### src/rtl/divider_master.sv
// -----------------------------------------------------------------------------
// divider_master
// Sequential radix-2 non-restoring integer divider producing one quotient bit
// per clock. It shares the op_start/op_clear/state handshake and the state
// encoding of the Booth multiplier master, so a single controller drives both.
//
// Build option: define DIVIDER_SIGNED_EN for two's-complement signed operands
// and results. Leave it undefined for an unsigned-only divider.
//
// Ports:
//   clk          rising-edge clock
//   reset_n      synchronous active-low reset
//   op_start     start request, honoured only in IDLE
//   op_clear     abort / acknowledge, returns to IDLE (highest priority)
//   dividend     numerator, held stable from the request through START
//   divisor      denominator, same stability rule as dividend
//   quotient     result quotient, valid only in DONE, otherwise 0
//   remainder    result remainder, valid only in DONE, otherwise 0
//   div_by_zero  divisor was zero for the current result, valid only in DONE
//   state        IDLE=00, DONE=01, START=10, EXEC=11
// -----------------------------------------------------------------------------
module divider_master #(
    parameter int WIDTH = 64
) (
    input  logic             clk,
    input  logic             reset_n,
    input  logic             op_start,
    input  logic             op_clear,
    input  logic [WIDTH-1:0] dividend,
    input  logic [WIDTH-1:0] divisor,
    output logic [WIDTH-1:0] quotient,
    output logic [WIDTH-1:0] remainder,
    output logic             div_by_zero,
    output logic [1:0]       state
);

    typedef enum logic [1:0] {
        IDLE  = 2'b00,
        DONE  = 2'b01,
        START = 2'b10,
        EXEC  = 2'b11
    } state_t;

    localparam int CW = $clog2(WIDTH);
    localparam logic [CW-1:0] LAST = CW'(WIDTH - 1);

    state_t                  state_q;
    logic [CW-1:0]           cnt_q;
    logic signed [WIDTH:0]   prem_q;     // partial remainder, one extra bit for sign
    logic [WIDTH-1:0]        qsr_q;      // dividend magnitude shifting out, quotient in
    logic [WIDTH-1:0]        dvs_q;      // divisor magnitude
    logic                    sgn_a_q;
    logic                    sgn_b_q;
    logic                    dbz_q;
    logic [WIDTH-1:0]        quot_q;
    logic [WIDTH-1:0]        rem_q;
    logic                    dbz_out_q;

    // Operand magnitudes and signs captured in START
    logic                    sgn_a_d;
    logic                    sgn_b_d;
    logic [WIDTH-1:0]        mag_a_d;
    logic [WIDTH-1:0]        mag_b_d;

    always_comb begin
`ifdef DIVIDER_SIGNED_EN
        sgn_a_d = dividend[WIDTH-1];
        sgn_b_d = divisor[WIDTH-1];
        // The most-negative value maps onto itself, which is the correct
        // unsigned magnitude 2^(WIDTH-1).
        mag_a_d = sgn_a_d ? -dividend : dividend;
        mag_b_d = sgn_b_d ? -divisor  : divisor;
`else
        sgn_a_d = 1'b0;
        sgn_b_d = 1'b0;
        mag_a_d = dividend;
        mag_b_d = divisor;
`endif
    end

    // One non-restoring iteration plus the final correction for the last one
    logic signed [WIDTH:0]   shifted_d;
    logic signed [WIDTH:0]   dvs_ext_d;
    logic signed [WIDTH:0]   prem_d;
    logic [WIDTH-1:0]        qsr_d;
    logic [WIDTH-1:0]        rem_mag_d;
    logic [WIDTH-1:0]        quot_d;
    logic [WIDTH-1:0]        rem_d;

    always_comb begin
        shifted_d = {prem_q[WIDTH-1:0], qsr_q[WIDTH-1]};
        dvs_ext_d = {1'b0, dvs_q};
        // The sign of the old remainder picks subtract or add; the shifted
        // value may wrap, but the sum always lands back in [-D, D).
        prem_d    = prem_q[WIDTH] ? (shifted_d + dvs_ext_d) : (shifted_d - dvs_ext_d);
        qsr_d     = {qsr_q[WIDTH-2:0], ~prem_d[WIDTH]};
        // Restoring a negative final remainder; the result fits in WIDTH bits.
        rem_mag_d = prem_d[WIDTH] ? (prem_d[WIDTH-1:0] + dvs_q) : prem_d[WIDTH-1:0];
        // With a zero divisor the iterations yield all ones and |dividend|;
        // forcing all ones keeps the quotient independent of operand signs.
        if (dbz_q) begin
            quot_d = '1;
        end else if (sgn_a_q ^ sgn_b_q) begin
            quot_d = -qsr_d;
        end else begin
            quot_d = qsr_d;
        end
        rem_d = sgn_a_q ? -rem_mag_d : rem_mag_d;
    end

    always_ff @(posedge clk) begin
        if (!reset_n) begin
            state_q   <= IDLE;
            cnt_q     <= '0;
            prem_q    <= '0;
            qsr_q     <= '0;
            dvs_q     <= '0;
            sgn_a_q   <= 1'b0;
            sgn_b_q   <= 1'b0;
            dbz_q     <= 1'b0;
            quot_q    <= '0;
            rem_q     <= '0;
            dbz_out_q <= 1'b0;
        end else if (op_clear) begin
            state_q   <= IDLE;
            quot_q    <= '0;
            rem_q     <= '0;
            dbz_out_q <= 1'b0;
        end else begin
            case (state_q)
                IDLE: begin
                    if (op_start) begin
                        state_q <= START;
                    end
                end
                START: begin
                    qsr_q   <= mag_a_d;
                    dvs_q   <= mag_b_d;
                    sgn_a_q <= sgn_a_d;
                    sgn_b_q <= sgn_b_d;
                    dbz_q   <= (divisor == '0);
                    prem_q  <= '0;
                    cnt_q   <= '0;
                    state_q <= EXEC;
                end
                EXEC: begin
                    prem_q <= prem_d;
                    qsr_q  <= qsr_d;
                    if (cnt_q == LAST) begin
                        state_q   <= DONE;
                        quot_q    <= quot_d;
                        rem_q     <= rem_d;
                        dbz_out_q <= dbz_q;
                    end else begin
                        cnt_q <= cnt_q + 1'b1;
                    end
                end
                DONE: begin
                    state_q <= DONE;
                end
                default: begin
                    state_q <= IDLE;
                end
            endcase
        end
    end

    assign quotient    = quot_q;
    assign remainder   = rem_q;
    assign div_by_zero = dbz_out_q;
    assign state       = state_q;

endmodule

### config.mk
export PLATFORM = asap7
export DESIGN_NAME = divider_master
export DESIGN_NICKNAME = d
export VERILOG_FILES = /design/src/rtl/divider_master.sv
export SDC_FILE = /design/constraint.sdc
export NUM_CORES = 1
export LEC_CHECK = 0
export ABC_AREA = 1
export BUFFER_PORTS_ARGS = -buffer_cell BUFx2_ASAP7_75t_R
export CELL_PAD_IN_SITES_DETAIL_PLACEMENT = 1
export CELL_PAD_IN_SITES_GLOBAL_PLACEMENT = 1
export CORE_MARGIN = 1
export CORE_UTILIZATION = 27
export CORNER = BC
export DETAILED_ROUTE_END_ITERATION = 10
export PLACE_DENSITY_LB_ADDON = 0.3
export SYNTH_ARGS = -nofsm -noshare
export SYNTH_HDL_FRONTEND = slang
export SYNTH_SLANG_ARGS = --single-unit
### constraint.sdc
# times in ps, capacitances in fF
create_clock -name clk -period 760 [get_ports clk]
set_clock_uncertainty 15 [all_clocks]
set_input_delay 190 -clock clk [delete_from_list [all_inputs] [get_ports clk]]
set_output_delay 190 -clock clk [all_outputs]
set_load 0.5 [all_outputs]
==> flow_summary.ini, run 1 <==
[outcome]
status = finished, final reports clean

[cells_and_area]
drive_gt1_share_pct = 24.1
regArea_um2 = 96.5
syn2layout_area_growth_pct = 6.17
instances_no_fill = 4902
fillCellCount = 10134
multi_input_area_um2 = 342
finalInstanceArea_um2 = 514
antenna_cells = 0
layout.nets = 4629

[floorplanning]
core.rowCount = 156
core_mm2 = 0.00178
die_w_um = 44.3
die_y_um = 44.3
io_pins = 263
dieArea_mm2 = 0.00197
start_util_pct = 27.2

[critical_path]
end_kind = flop
cp_num_buf_inv = 3
crit_family = simple AND/OR/NAND/NOR gates
cp_num_cells = 27
crit_top_cell = NAND2x1
r2r_slack_ps = 61
r2r_cells = 27
arrival_ps = 745
cp_slowest_cell = DFFHQNx1
cpPeakStageDelay_ps = 61
crit_required_ps = 806
start_kind = flop
path_class = flop to flop
crit_path_max_fanout = 25

[grt]
grt_pass1_wl_mm = 24.0
grt_pass1_vias = 34760
grt_max_degree = 88
gr-usage-all-layers_pct = 10.2
grt_overflow = 0

[timing]
period_share_pct = 92.0
timing_hold_violations_final = 0
rsz0062_at_grt = false
slew_violations = 0
period_needed_ps = 699
worst_slew_margin_rel_pct = 34.2
hold_ws_ps = 18.6
tns_ps = 0
setup_violations = 0
tightest_slew_ps = 210
max_freq_mhz = 1430

[drt]
dr_total_vias = 39026
drc = 0
wl_m2_mm = 7.78
wl_mm = 17.3
viasPerCell = 7.96
first_iter_violations = 527
wl_per_cell_um = 3.53
wl_m3_mm = 7.71
ant_nets = 0
m4WireLength_mm = 1.64
dr.pass1.iters = 4

[synth]
synth_cell_type_count = 45
ys_top_cells_by_count = INVx1 (678), NAND2x1 (575), NOR2x1 (449), AOI21x1 (403), OAI21x1 (350)
yosys.cell_count.top_type = INVx1
synth_warnings = 1
synth_area_um2 = 484
synthFlopType = DFFHQNx1
yosysTopAreaCell = DFFHQNx1
async_flop_share_pct = 0
netlist.area_leader.share_pct = 19.9
ys_ff_latch = 331
synth-seq-area-share_pct = 19.9
synth_nets = 4498
synth_cells = 4364
syn_area_per_cell_um2 = 0.111
synth_area_leaders = DFFHQNx1 (20%), NAND2x1 (10%), AOI21x1 (9.7%), OAI21x1 (8.4%), NOR2x1 (8.1%)

[placement]
io_buffers = 262
dp_hpwl_mm = 14.4
placedInstanceArea_um2 = 504
dp_cells = 4861
gp_congestion = 0.618

[clocking]
clkSlewWorstSetupHoldPaths_ps = 15
holdBufCountCts = 0
cts_tree = done
cts_setup_buffers = 0
cts_made_buffers = 22
cts.path.max_buffers = 3
cts-root-buf = BUFx8
ctsResizeCount = 0
clk_latency_ps = 80
cts_sinks = 331
htreeDepth = 1

[pwr]
ir_drop_mv = 2.61
power_density_mw_per_mm2 = 5380
leakagePower_nw = 348

[min_path]
hold_depth = 1
worstHoldPathType = flop to flop

[flow_run]
maxCapViolCount = 0
area by class of cell:
type                       count  share of cell area [%]
clock buffer                  30                    1.58
clock inverter                10                   0.284
inverter                     709                    6.15
multi-input combinational   3133                    66.5
sequential                   331                    18.8
tap                          391                    2.22
timing repair buffer         298                    4.47
worst register-to-register path, stage delays in order, from the launching register on:
cell	delay [ps]
DFFHQNx1	61
NAND2x2	38
NOR2x2	23
NAND2x1	29
NOR2x1	29
NAND3x1	43
NAND2x1	25
AOI21x1	16
INVx1	19
NAND2x1	13
XOR2x2	29
NAND2x1	19
NOR2x1	22
NAND2x1	19
NOR2x1	16
NAND3x1	22
AOI21x1	22
OAI21x1	21
AOI21x1	14
NOR3x1	11
NOR2x1	12
OR2x2	21
NAND2x2	11
INVx2	29
BUFx3	60
AO21x1	23
AO21x1	17
AOI21x1	9
metrics by stage:
step                      worst slack, ps  power, mW  utilization (%)
after detailed placement             82.7       2.18             28.3
final                                60.7       2.77             28.9
after CTS                            78.9       2.77             28.8
after floorplan                       209       1.98                -
after global placement               91.3       2.18             28.3
after global routing                 39.3       2.86             28.9
per-layer routing:
metal / share of wire [%] / global-route usage, % / vias to the layer above
M3: 45 / 19.4 / 1818
M6: 0 / 0 / 0
M4: 9.5 / 2.97 / 138
M2: 45 / 26.7 / 22482
M5: 1.0 / 0.801 / 0
M1: - / - / 14588
M7: 0 / 0 / -
registers in the layout (all words and copies together) (netlist names), 2 cells and up:
signal and flops:
prem_q 65, qsr_q 64, cnt_q 6, remainder 64
dvs_q 64, state 2, quotient 64
cells in the final DEF (no fill, tap or decap), types with 11 or more instances in the layout:
| cell type | n |
|---|---|
| AND2x2 | 155 |
| AND3x1 | 47 |
| AO21x1 | 206 |
| AO22x1 | 24 |
| AO32x1 | 42 |
| AOI21x1 | 403 |
| AOI221x1 | 67 |
| BUFx16f | 21 |
| BUFx2 | 265 |
| BUFx3 | 28 |
| DFFHQNx1 | 330 |
| INVx1 | 674 |
| INVx2 | 30 |
| MAJx2 | 13 |
| NAND2x1 | 575 |
| NAND2x2 | 37 |
| NAND3x1 | 113 |
| NOR2x1 | 448 |
| NOR2x2 | 32 |
| NOR3x1 | 44 |
| OA211x2 | 53 |
| OA21x2 | 259 |
| OAI21x1 | 350 |
| OAI22x1 | 13 |
| OR2x2 | 11 |
| OR4x1 | 55 |
| XNOR2x2 | 18 |
| XOR2x2 | 125 |
cell families (layout without fill, tap and decap cells):
logic type                 count (synthesis)  in the layout  synth area share (%)
adders and majority gates                 15             15                 0.437
buffers and inverters                    900           1047                  9.47
and+or+nand+nor                         1548           1548                  31.6
xor gates and xnor gates                 145            145                  4.81
AOI/OAI and AO/OA                       1425           1425                  33.7
DFF                                      331            331                  19.9
final timing paths:
check,end,startpoint
setup / recovery,remainder[38]$_SDFFE_PP0P_,dvs_q[0]$_SDFFE_PN0P_
hold / removal,quotient[3]$_SDFFE_PP0P_,qsr_q[2]$_SDFFE_PN0P_
setup reg to reg,remainder[38]$_SDFFE_PP0P_,dvs_q[0]$_SDFFE_PN0P_
hold reg to reg,quotient[3]$_SDFFE_PP0P_,qsr_q[2]$_SDFFE_PN0P_
power breakdown:
part / switching [mW] / internal (mW) / total (mW)
clock network: 0.287 / 0.312 / 0.599
registers: 0.0203 / 0.671 / 0.691
logic: 0.988 / 0.490 / 1.48
Note: power is estimated with default switching activity, not from simulation.
==> inputs of run 2 (changes only) <==
- BUFFER_PORTS_ARGS: -buffer_cell BUFx2_ASAP7_75t_R -> -buffer_cell BUFx3_ASAP7_75t_R
==> flow_summary.ini, run 2 (synthesized netlist as in run 1, its figures left out) <==
[min_path]
hold_depth = 1
min_from = qsr_q[0]$_SDFFE_PN0P_
hold_path_end = quotient[1]$_SDFFE_PP0P_
worstHoldPathType = flop to flop

[timing]
tightest_slew_ps = 205
setup_violations = 0
tns_ps = 0
period_needed_ps = 697
rsz0062_at_grt = false
timing_hold_violations_final = 0
hold_ws_ps = 17.7
worst_slew_margin_rel_pct = 36.0
max_freq_mhz = 1430
period_share_pct = 91.7
slew_violations = 0

[floorplanning]
start_util_pct = 27.2
die_y_um = 44.3
io_pins = 263
dieArea_mm2 = 0.00197
core.rowCount = 156
core_mm2 = 0.00178
die_w_um = 44.3

[clocking]
cts_made_buffers = 22
cts_setup_buffers = 0
holdBufCountCts = 0
cts_tree = done
cts.path.max_buffers = 3
cts-root-buf = BUFx8
clkSlewWorstSetupHoldPaths_ps = 14
clk_latency_ps = 78
cts_sinks = 331
htreeDepth = 1
ctsResizeCount = 0

[drt]
ant_nets = 0
dr_total_vias = 39172
m4WireLength_mm = 1.80
dr.pass1.iters = 4
wl_m3_mm = 7.67
wl_per_cell_um = 3.55
wl_m2_mm = 7.68
drc = 0
wl_mm = 17.4
first_iter_violations = 592
viasPerCell = 8.00

[placement]
dp_hpwl_mm = 14.4
gp_congestion = 0.630
dp_cells = 4857
io_buffers = 262

[outcome]
status = finished, final reports clean

[cells_and_area]
syn2layout_area_growth_pct = 7.04
instances_no_fill = 4896
fillCellCount = 10043
antenna_cells = 0
layout.nets = 4624
largest_reg_flops = 65
top_register = prem_q
layout_commonest_cell = INVx1
drive_gt1_share_pct = 24.0
most-common-layout-cells = INVx1 (674), NAND2x1 (575), NOR2x1 (448)

[critical_path]
end_kind = flop
cpPeakStageDelay_ps = 60
cp_slowest_cell = DFFHQNx1
crit_required_ps = 807
crit_path_max_fanout = 75
path_class = flop to flop
timing.rr.start = dvs_q[0]$_SDFFE_PN0P_
start_kind = flop
r2r_cells = 27
r2r_end = remainder[3]$_SDFFE_PP0P_
arrival_ps = 744
r2r_slack_ps = 63

[grt]
grt_max_degree = 76
grt_pass1_wl_mm = 24.0
grt_pass1_vias = 34832
gr-usage-all-layers_pct = 10.3
grt_overflow = 0

[pwr]
totalPowerFinal_mw = 2.81
power_density_mw_per_mm2 = 5420
leakagePower_nw = 356
ir_drop_mv = 2.22

[flow_run]
maxCapViolCount = 0
-- run 2: changes by cell type in the layout (fill, tap and decap cells not counted), sizes merged --
cell and delta:
CKINVDC +2, INV -2, BUF -6
-- run 2: metal layers --
layer,track usage (%),share of wire (%)
M5,1.01,1.4
M3,19.2,44
M6,0,0
M2,26.5,44
M7,0,0
M4,3.37,10
-- run 2: per-stage QoR --
step | worst slack [ps] | instance area (µm²) | utilization, %
final | 62.9 | 518 | 29.1
after CTS | 80.6 | 518 | 29.1
after global routing | 40.7 | 518 | 29.1
after floorplan | 209 | 484 | -
after global placement | 85.1 | 508 | 28.5
after detailed placement | 81.3 | 508 | 28.5
-- run 2: worst max path at each step --
stage                           from                          to  slack, ps
6_report       dvs_q[0]$_SDFFE_PN0P_   remainder[3]$_SDFFE_PP0P_         63
4_1_cts        dvs_q[0]$_SDFFE_PN0P_   remainder[3]$_SDFFE_PP0P_         81
2_1_floorplan  dvs_q[0]$_SDFFE_PN0P_  remainder[61]$_SDFFE_PP0P_        209
5_1_grt        dvs_q[0]$_SDFFE_PN0P_   remainder[3]$_SDFFE_PP0P_         41
3_5_place_dp   dvs_q[0]$_SDFFE_PN0P_  remainder[17]$_SDFFE_PP0P_         81
3_3_place_gp   dvs_q[0]$_SDFFE_PN0P_   remainder[3]$_SDFFE_PP0P_         85
-- run 2: final cells by class --
type | instances | area, µm² | area share, %
repair buffers | 293 | 26.2 | 5.05
clock inverters | 10 | 2.00 | 0.386
multi-input cells | 3133 | 342 | 66.0
clock buffers | 29 | 8.63 | 1.67
well taps | 391 | 11.4 | 2.20
flip-flops and latches | 331 | 96.5 | 18.6
inverters | 709 | 31.6 | 6.10
-- run 2: where the power goes --
part           switching (mW)  internal [mW]  leakage, nW
Sequential             0.0197          0.671         54.6
Combinational           0.992          0.495          292
Clock                   0.295          0.337         9.67
Total                    1.31           1.50          356
-- run 2: worst max-delay path: cells and delay by family, from the launching register on --
kind            cells  cell delay [ps]
simple gates       18              393
buf+inv             1               30
compound gates      8              129
flops               1               60
